==> src/rtl/des_subkey_gen.sv <==
// DES round-key scheduler: PC-1 on start, per-round C/D rotation, PC-2 output,
// one subkey per cycle with valid/ready handshake in encrypt or decrypt order.
module des_subkey_gen (
    input  logic        clk,
    input  logic        rst_n,
    input  logic        start,
    input  logic        decrypt,
    input  logic [63:0] key_in,
    output logic        busy,
    output logic [47:0] subkey_out,
    output logic        subkey_valid,
    input  logic        subkey_ready,
    output logic [3:0]  round_idx,
    output logic        done
);

    // Tables hold FIPS (1-based) bit numbers; vector index = FIPS bit - 1.
    localparam int PC1_TAB [56] = '{
        57, 49, 41, 33, 25, 17,  9,
         1, 58, 50, 42, 34, 26, 18,
        10,  2, 59, 51, 43, 35, 27,
        19, 11,  3, 60, 52, 44, 36,
        63, 55, 47, 39, 31, 23, 15,
         7, 62, 54, 46, 38, 30, 22,
        14,  6, 61, 53, 45, 37, 29,
        21, 13,  5, 28, 20, 12,  4
    };

    localparam int PC2_TAB [48] = '{
        14, 17, 11, 24,  1,  5,
         3, 28, 15,  6, 21, 10,
        23, 19, 12,  4, 26,  8,
        16,  7, 27, 20, 13,  2,
        41, 52, 31, 37, 47, 55,
        30, 40, 51, 45, 33, 48,
        44, 49, 39, 56, 34, 53,
        46, 42, 50, 36, 29, 32
    };

    typedef enum logic [1:0] {
        IDLE,
        EMIT,
        FIN
    } state_t;

    state_t      state_reg;
    logic [27:0] c_reg, d_reg;
    logic [27:0] c_next, d_next;
    logic [3:0]  round_reg, round_next;
    logic        dec_reg;
    logic        busy_reg, valid_reg, done_reg;
    logic [47:0] subkey_reg;

    logic [55:0] pc1_out;
    logic [55:0] cd_next;
    logic [47:0] pc2_next;
    logic        last_round;

    // Parity bits of the key and the eight C/D bits PC-2 drops carry no information.
    logic [7:0]  unused_parity;
    logic [7:0]  unused_cd;

    genvar gi;

    generate
        for (gi = 0; gi < 56; gi++) begin : g_pc1
            localparam int SRC = PC1_TAB[gi] - 1;
            assign pc1_out[gi] = key_in[SRC];
        end
        for (gi = 0; gi < 48; gi++) begin : g_pc2
            localparam int SRC = PC2_TAB[gi] - 1;
            assign pc2_next[gi] = cd_next[SRC];
        end
        for (gi = 0; gi < 8; gi++) begin : g_parity
            assign unused_parity[gi] = key_in[8*gi+7];
        end
    endgenerate

    assign unused_cd = {cd_next[53], cd_next[42], cd_next[37], cd_next[34],
                        cd_next[24], cd_next[21], cd_next[17], cd_next[8]};

    // C occupies FIPS bits 1..28 of the concatenation, D bits 29..56.
    assign cd_next = {d_next, c_next};

    // Rounds 1, 2, 9 and 16 (0-based 0, 1, 8, 15) shift by one, others by two.
    function automatic logic single_shift(input logic [3:0] idx);
        return (idx == 4'd0) || (idx == 4'd1) || (idx == 4'd8) || (idx == 4'd15);
    endfunction

    // FIPS-left: new bit k = old bit k+1, i.e. a vector shift toward index 0.
    function automatic logic [27:0] rot_left(input logic [27:0] x, input logic one);
        return one ? {x[0], x[27:1]} : {x[1:0], x[27:2]};
    endfunction

    // FIPS-right: new bit k = old bit k-1.
    function automatic logic [27:0] rot_right(input logic [27:0] x, input logic one);
        return one ? {x[26:0], x[27]} : {x[25:0], x[27:26]};
    endfunction

    assign last_round = dec_reg ? (round_reg == 4'd0) : (round_reg == 4'd15);

    // Next C/D/round: in IDLE this forms the first presented round, in EMIT the following one.
    always_comb begin
        c_next     = c_reg;
        d_next     = d_reg;
        round_next = round_reg;
        if (state_reg == IDLE) begin
            if (dec_reg) begin
                round_next = 4'd15;
            end else begin
                round_next = 4'd0;
                c_next     = rot_left(c_reg, 1'b1);
                d_next     = rot_left(d_reg, 1'b1);
            end
        end else if (dec_reg) begin
            round_next = round_reg - 4'd1;
            c_next     = rot_right(c_reg, single_shift(round_reg));
            d_next     = rot_right(d_reg, single_shift(round_reg));
        end else begin
            round_next = round_reg + 4'd1;
            c_next     = rot_left(c_reg, single_shift(round_reg + 4'd1));
            d_next     = rot_left(d_reg, single_shift(round_reg + 4'd1));
        end
    end

    // Control FSM with registered outputs; IDLE with busy set is the load-to-first-round cycle.
    always_ff @(posedge clk or negedge rst_n) begin
        if (!rst_n) begin
            state_reg  <= IDLE;
            c_reg      <= '0;
            d_reg      <= '0;
            round_reg  <= '0;
            dec_reg    <= 1'b0;
            busy_reg   <= 1'b0;
            valid_reg  <= 1'b0;
            done_reg   <= 1'b0;
            subkey_reg <= '0;
        end else begin
            case (state_reg)
                IDLE: begin
                    if (busy_reg) begin
                        state_reg  <= EMIT;
                        c_reg      <= c_next;
                        d_reg      <= d_next;
                        round_reg  <= round_next;
                        subkey_reg <= pc2_next;
                        valid_reg  <= 1'b1;
                    end else if (start) begin
                        c_reg    <= pc1_out[27:0];
                        d_reg    <= pc1_out[55:28];
                        dec_reg  <= decrypt;
                        busy_reg <= 1'b1;
                    end
                end
                EMIT: begin
                    if (subkey_ready) begin
                        if (last_round) begin
                            state_reg  <= FIN;
                            valid_reg  <= 1'b0;
                            subkey_reg <= '0;
                            round_reg  <= '0;
                            done_reg   <= 1'b1;
                        end else begin
                            c_reg      <= c_next;
                            d_reg      <= d_next;
                            round_reg  <= round_next;
                            subkey_reg <= pc2_next;
                        end
                    end
                end
                FIN: begin
                    done_reg  <= 1'b0;
                    busy_reg  <= 1'b0;
                    state_reg <= IDLE;
                end
                default: begin
                    state_reg <= IDLE;
                end
            endcase
        end
    end

    assign busy         = busy_reg;
    assign subkey_out   = subkey_reg;
    assign subkey_valid = valid_reg;
    assign round_idx    = round_reg;
    assign done         = done_reg;

endmodule

==> config.mk <==
export PLATFORM = ihp-sg13g2
export DESIGN_NAME = des_subkey_gen
export DESIGN_NICKNAME = d
export VERILOG_FILES = /design/src/rtl/des_subkey_gen.sv
export SDC_FILE = /design/constraint.sdc
export NUM_CORES = 1
export LEC_CHECK = 0
export ABC_CLOCK_PERIOD_IN_PS = 2800
export BUFFER_PORTS_ARGS = -buffer_cell sg13g2_buf_2
export CORE_MARGIN = 35
export CORE_UTILIZATION = 50
export CTS_BUF_LIST = sg13g2_buf_4 sg13g2_buf_8
export DETAILED_ROUTE_END_ITERATION = 12
export GPL_ROUTABILITY_DRIVEN = 0
export PLACE_DENSITY = 0.71
export SETUP_SLACK_MARGIN = 0.1
export SYNTH_ARGS = -nofsm -noshare
export SYNTH_HDL_FRONTEND = slang
export SYNTH_SLANG_ARGS = --single-unit
==> constraint.sdc <==
create_clock -name clk -period 2.8 [get_ports clk]
set_input_delay 0 -clock clk [delete_from_list [all_inputs] [get_ports clk]]
set_output_delay 0 -clock clk [all_outputs]
set_load 0.05 [all_outputs]
; After elaboration in Yosys (flattened, before gate mapping)
; Index checks and enable logic that the tools add are counted.
[totals]
register_bits = 114
output_inout_bits = 55
wordCells = 89
[classes]
addsub = 2
eq_ne = 13
n_mux = 46
bitwise = 1
n_reduce_logical = 18
[ops]
columns = cell, n
row1 = 28-bit two-way mux, 18
row2 = 48-bit two-way mux, 3
row3 = 28-bit case mux with 2 select lines, 2
row4 = 48-bit case mux with 2 select lines, 1
row5 = 4-bit two-way mux, 6
row6 = 4-bit equality test (second input constant), 4
row7 = 3-bit AND reduction, 4
row8 = 4-bit by 1-bit equality test with 1-bit output (second input constant), 2
row9 = 4-bit logical NOT, 2
row10 = 1-bit two-way mux, 8
row11 = 2-bit != test (second input constant), 4
row12 = 4-bit case mux with 2 select lines, 1
row13 = 4-bit AND reduction, 2
row14 = 1-bit logical OR, 6
row15 = 2-bit two-way mux, 3
row16 = 1-bit case mux with 2 select lines, 3
row17 = 2-bit nonzero test, 3
row18 = 4-bit by 1-bit adder with 4-bit output (second input constant), 1
row19 = 2-bit case mux with 2 select lines, 1
row20 = 4-bit by 1-bit subtractor with 4-bit output (second input constant), 1
row21 = 3-bit != test (second input constant), 1
row22 = 2-bit by 1-bit equality test with 1-bit output (second input constant), 1
row23 = 2-bit equality test (second input constant), 1
row24 = 2-bit logical NOT, 1
row25 = 1-bit NOT, 1

; Depth between registers and ports, before layout
; Gate-level depths: netlist (run 1).
[depth]
ltp_word = 11
mapped_depth = 11
ltp_nobuf = 6

; Worst setup path before layout (run 1)
; No wires, ideal clock.
[synth_timing]
kind = flip-flop to flip-flop
from = reg round_reg[0] (netlist: round_idx[0])
to = reg d_reg[13]
t_arrival_ps = 1416
required_ps = 2675
path_slack_ps = 1259
stages_incl_launch_ff = 10
n_path_buf = 4
cell_sequence = dfrbpq_1 -> buf_4 -> or2_1 -> buf_4 -> a221oi_1 -> buf_4 -> buf_4 -> mux2_1 -> a221oi_1 -> o21ai_1
[synth_via]
elab_chain_len = 11
[synth_rtl]
columns = item, line_no
row1 = "start, declared", 49  ; logic [3:0] round_reg, round_next;
row2 = "start signal, assigned", 145  ; round_reg <= round_next;
row3 = "start signal, assigned", 166  ; round_reg <= round_next;
row4 = 4-bit by 1-bit adder with 4-bit output, 122  ; d_next = rot_left(d_reg, single_shift(round_reg + 4'd1));
row5 = 4-bit by 1-bit equality test with 1-bit output / 4-bit logical NOT (equally long branches), 87  ; return (idx == 4'd0) || (idx == 4'd1) || (idx == 4'd8) || (idx == 4'd15);
row6 = 1-bit logical OR (3 in a row), 87
row7 = 28-bit two-way mux, 92  ; return one ? {x[0], x[27:1]} : {x[1:0], x[27:2]};
row8 = 28-bit two-way mux, 115  ; end else if (dec_reg) begin
row9 = 28-bit two-way mux, 107  ; if (state_reg == IDLE) begin
row10 = 28-bit two-way mux, 157  ; if (last_round) begin
row11 = 28-bit two-way mux, 156  ; if (subkey_ready) begin
row12 = 28-bit case mux with 2 select lines, 139  ; case (state_reg)
row13 = "end signal, assigned", 144  ; d_reg <= d_next;
row14 = "end signal, assigned", 150  ; d_reg <= pc1_out[55:28];
row15 = "end signal, assigned", 165  ; d_reg <= d_next;
row16 = "end, declared", 47  ; logic [27:0] c_reg, d_reg;
; Several ways; a longest one is shown, not always the timed one. The select of a mux whose other input is x is not followed.
; A chain may end at the register's enable or synchronous reset.

; Worst setup path after layout (run 1)
[layout_timing]
from = reg state_reg[0]
to = reg subkey_reg[11] (netlist: subkey_out[11])
[layout_via]
elab_chain_len = 5
[layout_rtl]
columns = item, line_no
row1 = "start, declared", 46  ; state_t state_reg;
row2 = "start signal, assigned", 129  ; state_reg <= IDLE;
row3 = "start signal, assigned", 142  ; state_reg <= EMIT;
row4 = "start signal, assigned", 158  ; state_reg <= FIN;
row5 = 2-bit logical NOT, "107, 139"
row6 = 28-bit two-way mux, 107
row7 = 48-bit two-way mux, 157
row8 = 48-bit two-way mux, 156
row9 = 48-bit case mux with 2 select lines, 139
row10 = "end signal, assigned", 146  ; subkey_reg <= pc2_next;
row11 = "end signal, assigned", 167  ; subkey_reg <= pc2_next;
row12 = "end, declared", 52  ; logic [47:0] subkey_reg;
; Several ways; a longest one is shown, not always the timed one. The select of a mux whose other input is x is not followed.

==> results, run 1 <==
- After detailed routing, the average wire length per cell comes to 34.7 µm.
- Across the placement rows, the number of tap cells is 0.
- The area of the core region is 31300 µm².
- Leaving out fill and tap cells, the most frequent cell in the layout is buf_1.
- In this run the vertical extent of the chip is 250 µm.
- For this design, the sink count on the clock tree is 114.
- The final antenna diode count is 0.
- The number of max-capacitance violations reported is 0.
- Entering global routing, the biggest net connects 17 pins.
- Of the total power, the clock network draws 14.8%.
- The latest clock arrival within the worst-skew pair is 0.31 ns.
- After synthesis the cells add up to 16300 µm².
- Counting cells, the worst reg-to-reg path comes to 9.
- The leakage power total is 873 nW.
- The final wirelength is 50.9 mm.
- The internal portion of the total power is 7.07 mW.
- The number of distinct library cell variants in the gate-level netlist after synthesis is 32.
- The peak ir drop on the vdd network is 16.6 mV.
- The floorplan has 46 rows.
- The startpoint identified for the worst register-to-register timing path is state_reg[0].
- The wire length on Metal3 is 24.7 mm.
- The via-per-instance ratio is 7.30.
- The worst path in the final design needs a cycle of 2.35 ns, including I/O delays and setup.
- The relative area change from synthesis to final layout is 18.6%.
- For this run, design rule violations remaining after detail routing come to 0.
- In this run the critical register-to-register path is captured at subkey_out[11].
- The actual transition at the worst max-transition pin is 0.745 ns.
- The layer flagged by global routing as most heavily used is Metal2.
- The combinational share of power is 53.9%.
- The length of routed wiring on Metal2 is 21.1 mm.
- The register with the most flip-flops in the layout has 48 of them.
- After the first detailed-routing iteration, the DRC count stood at 952.
- On the final layout, the worst clock skew is 0.00759 ns.
- Once the clock tree was built, the setup fixing pass inserted 0 buffers.
- The initial standard-cell utilization of the core is 52.0%.
- The Yosys warning count is 1.
- The category of the worst setup path capture point is a flip-flop.
- Headroom to the max-slew limit came out at 70.3%.
- Prior to clock tree synthesis, the placed netlist has a worst setup slack of 0.590 ns.
- The number of max-fanout violations in the final report is 1.
- The count of final hold-check violations is 0.
- Of the cells placed in the final design, the portion with a size suffix greater than 1 is 12.0%.
- The library cells used most frequently in the layout, excluding fill and tap cells, are 175 x buf_1, 152 x o21ai_1, 122 x buf_2.
- Summed over all nets, the switching power comes to 5.76 mW.
- Clock-pin slew was measured on the worst setup and hold paths at 0.02 ns.
- The number of slew-limit violations in the final report was 0.
- The final reports fail on fanout limit.
- STA puts the critical path data required time at 3.00 ns.
- The launch instance of the worst min-delay path is decrypt.
- The TritonCTS buffer count is 49.
- The post-synthesis register bit count is 114.
- The final HPWL from detailed placement is 39.3 mm.
- The maximum number of buffers from clock root to sink is 3.
- Setup repair after global routing left no endpoint under its margin.
- The number of antenna violations at the first check in global routing was 0.
- Setup violations remaining at the end of the flow were counted as 0.
- Summed over all layers, the global routing overflow is 0.
- The maximum operating frequency is 425 MHz.
- In this run the clock root is driven by a buf_8.
- The first-pass GRT wire length is 75.4 mm.
- Final hold analysis gives a worst-case slack of 0.253 ns.
- The final route contains 10.7k vias.
- The setup path with the least slack is of type reg2reg.
- The end point of the most critical hold path is dec_reg.
- The fraction of Metal4 tracks used by global routing is 0.729%.
- The floorplan step defined a die boundary enclosing 62700 µm².
- The signal arrival time at the worst endpoint is 2.55 ns.
- The total I/O pin count is 124.
- The kind of start point of the critical path is a flip-flop.
- Synthesis produced a netlist with a net count of 1288.
- The proportion of power drawn by flip-flops and latches is 31.3%.
- The floorplan step set the die width to 250 µm.
- Summed over all failing endpoints, the final setup total negative slack is 0 ns.
- The port buffer count is 115.
- After technology mapping, the gate count stands at 1219.
- The synthesized area divided by synthesized cell count is 13.4 µm².
- After detailed routing, the Metal4 layer carries 4.29 mm of wire.
- The slack of the worst reg-to-reg path is 0.45 ns.
- TritonCTS built the clock tree.
- In the global route stage, Metal2 resource usage came out at 23.0%.
- The level count of the clock H-tree is 5.
- Dividing the final minimum period by the clock period gives 84.0%.
- The count of TritonRoute iterations in the first routing pass is 5.
- The class of the most critical hold timing path is in2reg.
- For this run, the register share of the synthesized area comes to 34.3%.
- The power per standard cell area is 664 nW/µm².
- In this run the worst path has a maximum fanout of 8.
- Once routing completed, OpenROAD measured the worst setup slack at 0.448 ns.
- The number of cells traversed by the worst hold path is 4.
- The most used flip-flop cell after synthesis is dfrbpq_1.
- The post-place instance area is 17100 µm².
- The total non-filler cell area in the finished layout is 19300 µm².
- At the end of the flow, the number of nets in the layout was 1521.
- In the global route stage, overall resource usage came out at 10.5%.
- The number of global-route vias before repair was 10.4k.
- The flow ran to the end, but the final reports show violations.
- Once detail routing completed, the nets flagged for antenna violations numbered 0.
- The switching part of the total power is 44.9%.
- Global routing consumed, on the Metal3 layer, 18.5% of the routing resources.
worst max path at each step:
| stage | end | cells after the start | startpoint |
|---|---|---|---|
| 3_3_place_gp | subkey_out[11] | 9 | state_reg[0] |
| 2_1_floorplan | d_reg[13] | 9 | round_idx[0] |
| 6_report | subkey_out[11] | 9 | state_reg[0] |
| 5_1_grt | subkey_out[15] | 9 | state_reg[0] |
| 3_5_place_dp | subkey_out[6] | 9 | state_reg[0] |
| 4_1_cts | subkey_out[6] | 9 | state_reg[0] |
worst max-delay path, cell delays in order, from the launching register on:
cell and delay (ns):
dfrbpq_1 0.22, buf_1 0.18, inv_1 0.16, a221oi_1 0.63
buf_1 0.20, buf_1 0.22, a21oi_1 0.12, a221oi_1 0.21
a21oi_1 0.17, a21o_1 0.13
layout make-up:
cell class                 instances  area [µm²]
clock buffer                      49        1160
clock inverter                    14        76.2
fill                            1668       12000
inverter                          62         339
multi-input combinational        868        8800
sequential                       114        5580
timing repair buffer             357        3360
metrics by stage:
stage | utilization (%) | power [mW] | cells
after global placement | 54.6 | 10.5 | 1341
final | 61.7 | 12.8 | 1464
after global routing | 61.7 | 13.5 | 1464
after detailed placement | 54.6 | 10.7 | 1341
after floorplan | - | 8.77 | 1219
after CTS | 61.7 | 12.6 | 1464
layer usage:
layer	vias up	part of all wire, %
Metal1	4961	-
Metal2	4994	41
Metal3	672	49
Metal4	67	8.4
Metal5	-	1.5
timing repair:
item                                    4_1_cts  5_1_grt
endpoints found under the hold margin        61        0
endpoints found under the setup margin        0        0
hold buffers                                 60        0
gates resized for setup                       0        0
power groups by stage:
stage / clock, mW / sequential, mW / combinational, mW
floorplan: 0 / 4.07 / 4.70
global placement: 0 / 3.98 / 6.57
detailed placement: 0 / 4.00 / 6.66
CTS: 1.91 / 3.99 / 6.74
global route: 2.00 / 4.09 / 7.46
finish: 1.90 / 4.02 / 6.91
cells by family after synthesis:
| kind of cell | share of synthesized area (%) |
|---|---|
| flops | 34.3 |
| compound gates | 30.1 |
| simple gates | 19.6 |
| buf+inv | 11.7 |
| mux | 4.24 |
| xor+xnor | 0.0892 |
cells in the mapped netlist, types with 2 or more instances:
| cell type | count | area [µm²] |
|---|---|---|
| buf_4 | 16 | 232 |
| nand3_1 | 56 | 508 |
| nand3b_1 | 4 | 50.8 |
| a21oi_1 | 84 | 762 |
| nor3_1 | 61 | 553 |
| buf_8 | 6 | 142 |
| nand4_1 | 13 | 142 |
| and3_1 | 2 | 25.4 |
| and2_1 | 13 | 118 |
| o21ai_1 | 152 | 1380 |
| nand2_1 | 91 | 660 |
| buf_2 | 41 | 372 |
| nor2_1 | 69 | 501 |
| a22oi_1 | 87 | 944 |
| dfrbpq_1 | 114 | 5580 |
| nand2b_1 | 48 | 435 |
| nor2b_1 | 9 | 81.6 |
| buf_1 | 112 | 813 |
| a21o_1 | 42 | 533 |
| inv_1 | 61 | 332 |
| or2_1 | 4 | 36.3 |
| a221oi_1 | 87 | 1260 |
| mux2_1 | 38 | 689 |
No activity file was read; power rests on OpenSTA's default activity.
==> run 2: changes to the inputs <==
--- a/config.mk
+++ b/config.mk
@@ -5,14 +5,14 @@
 export SDC_FILE = /design/constraint.sdc
 export NUM_CORES = 1
 export LEC_CHECK = 0
-export ABC_CLOCK_PERIOD_IN_PS = 2800
+export ABC_CLOCK_PERIOD_IN_PS = 2000
 export BUFFER_PORTS_ARGS = -buffer_cell sg13g2_buf_2
 export CORE_MARGIN = 35
 export CORE_UTILIZATION = 50
 export CTS_BUF_LIST = sg13g2_buf_4 sg13g2_buf_8
 export DETAILED_ROUTE_END_ITERATION = 12
 export GPL_ROUTABILITY_DRIVEN = 0
-export PLACE_DENSITY = 0.71
+export PLACE_DENSITY = 0.74
 export SETUP_SLACK_MARGIN = 0.1
 export SYNTH_ARGS = -nofsm -noshare
 export SYNTH_HDL_FRONTEND = slang
==> constraint.sdc (replaced) <==
create_clock -name clk -period 2 [get_ports clk]
set_input_delay 0 -clock clk [delete_from_list [all_inputs] [get_ports clk]]
set_output_delay 0 -clock clk [all_outputs]
set_load 0.05 [all_outputs]
==> results, run 2 (synthesis results as in run 1) <==
- Along the worst path, the maximum fanout reaches 8.
- The relative area change from synthesis to final layout is 21.4%.
- After routing, the total negative slack on setup checks comes to 0 ns.
- The cell sitting at the root of the clock tree is a buf_8.
- The time the worst path needs with I/O delays and setup is 1.82 ns.
- During placement, the flow inserted port buffers numbering 115.
- The wire-length estimate of the detail-placed layout is 40.2 mm.
- The signal arrival time at the worst endpoint is 2.00 ns.
- The level count of the clock H-tree is 5.
- The remaining antenna violation count is 0.
- Setup slack on the worst reg-to-reg path comes out at 0.18 ns.
- The first global-routing pass estimated 77.2 mm of wire.
- The number of fillers in the final layout is 1689.
- The final reports fail on fanout limit.
- The maximum operating frequency is 550 MHz.
- In the layout the commonest cells are 203 x buf_1, 152 x o21ai_1, 134 x buf_2.
- For the pin with the worst max-slew slack, the measured transition is 0.464 ns.
- The power per standard cell area is 929 nW/µm².
- The total I/O pin count is 124.
- TritonCTS built the clock tree.
- In the routed layout, each cell is associated on average with a via count of 7.23.
- The final critical path takes up 90.9% of the cycle.
- Setup repair after global routing could not meet its margin everywhere.
- The total overflow left after global routing is 0.
- The clock drives 114 sinks.
- The topmost layer with routed signal wires is Metal5.
- The number of max-capacitance violations reported is 0.
- For this run, the share of the core covered by cells in the final layout is 63.1%.
- The wire length on Metal3 is 24.7 mm.
- The floorplan has 46 rows.
- Once layout is done, the placed cells without fillers occupy 19800 µm².
- Dividing the detail-routed wire length by the instance count gives 34.2 µm.
- The initial utilization of the core area, before any placement, comes to 52.0%.
- Summed over all layers, the routed wires come to 51.7 mm.
- The peak ir drop on the vdd network is 20.8 mV.
- The number of global-route vias before repair is 10.6k.
- After detailed placement, the total cell area comes to 17500 µm².
- The pre-antenna-repair detailed-routing pass consisted of 5 iterations.
- After clock tree synthesis, the clock-pin slew on the worst setup and hold paths is 0.02 ns.
- For this block, the via count after detailed routing is 10.9k.
- The leakage power total is 842 nW.
- The capture point of the worst path is c_reg[25].
- The length of routed wiring on Metal2 is 21.0 mm.
- The post-route netlist has 13.0% of its cells at a drive strength greater than 1.
- The worst relative slew slack is 81.5%.
- The number of slew-limit violations in the final report is 0.
- The DRC violation count after routing is 0.
- The area of the core region is 31300 µm².
- For the worst flop-to-flop path, the logic depth is 9.
- The final antenna diode count is 0.
- After the last flow step, the layout net total stands at 1567.
- The die height is 250 µm.
- The flip-flop count of the largest register after layout is 48.
- Entering global routing, the biggest net connects 17 pins.
- The count of final hold-check violations is 0.
- TritonCTS created 49 clock buffers.
- The clock passes through at most 3 buffers.
- At the worst endpoint, the required time is 2.18 ns.
- The endpoint identified for the worst register-to-register timing path is c_reg[25].
- The critical path starts at round_idx[0].
- In the global route stage, overall resource usage came out at 10.7%.
- The kind of critical path is reg2reg.
- The library cell used most frequently in the layout, excluding fill and tap cells, is buf_1.
- The class of the most critical hold timing path is in2reg.
- The routed length on Metal4 is 5.25 mm.
- The number of max-fanout violations in the final report is 1.
- The latest clock arrival within the worst-skew pair is 0.30 ns.
- The start of the worst register-to-register path is round_idx[0].
- The die is 250 µm wide.
- The first routing iteration left 1063 violations.
- The run finished, with violations left.
- The category of the worst setup path capture point is a flip-flop.
- On the final layout, the worst clock skew is 0.00442 ns.
- The area of the die is 62700 µm².
- The number of antenna violations at the first check in global routing was 0.
- The count of endpoints failing setup in the final report is 0.
- STA classifies the critical path startpoint as a flip-flop.
- The tapcell count is 0.
- The number of cells in the design after placement is 1386.
- The post-route non-filler standard cell count is 1510.
run 2: changes by cell type in the layout (fill, tap and decap cells not counted), sizes merged:
cell	before	now
buf	346	392
run 2: through the flow:
step / setup WS, ns / hold slack (ns) / power, mW
5_1_grt: 0.0826 / 0.218 / 19.3
2_1_floorplan: 0.459 / 0.0956 / 12.3
3_5_place_dp: 0.200 / 0.168 / 15.2
3_3_place_gp: 0.215 / 0.167 / 15.0
4_1_cts: 0.181 / 0.224 / 18.0
6_report: 0.182 / 0.241 / 18.4
run 2: critical path, cell delays in order (launching register included):
cell and delay [ns]:
dfrbpq_1 0.25, nor4_2 0.41, a221oi_1 0.11, buf_2 0.17
buf_2 0.16, buf_1 0.11, a21oi_1 0.09, a221oi_1 0.09
a21oi_1 0.19, nand2b_1 0.12
run 2: what timing repair did:
action / 4_1_cts / 5_1_grt
hold buffers: 60 / 0
setup buffers: 0 / 1
setup endpoints to repair: 0 / 45
hold endpoints to repair: 62 / 0
resized for setup: 0 / 5
run 2: how the worst min path moves through the flow:
stage | startpoint | to | slack (ns) | depth (start not counted)
final | decrypt | dec_reg | 0.24 | 4
after global routing | decrypt | dec_reg | 0.22 | 4
after CTS | decrypt | dec_reg | 0.22 | 4
after detailed placement | decrypt | dec_reg | 0.17 | 3
after global placement | decrypt | dec_reg | 0.17 | 3
after floorplan | rst_n | busy | 0.1 | 0
run 2: area by class of cell:
| class | count | area [µm²] | share of cell area [%] |
|---|---|---|---|
| inverters | 62 | 339 | 1.72 |
| multi-input cells | 868 | 8820 | 44.6 |
| clock inverters | 14 | 76.2 | 0.386 |
| repair buffers | 403 | 3780 | 19.1 |
| flip-flops and latches | 114 | 5580 | 28.3 |
| clock buffers | 49 | 1160 | 5.85 |
run 2: layer usage:
| metal | global-route usage, % | vias to the layer above |
|---|---|---|
| Metal5 | 0.304 | - |
| Metal4 | 0.874 | 69 |
| Metal3 | 18.4 | 795 |
| Metal2 | 23.5 | 4996 |
| Metal1 | - | 5062 |
run 2: power by group:
group	total (mW)	internal (mW)	switching, mW
clock network	2.67	1.81	0.862
logic	10.0	3.62	6.41
registers	5.66	4.73	0.931
total	18.4	10.2	8.20
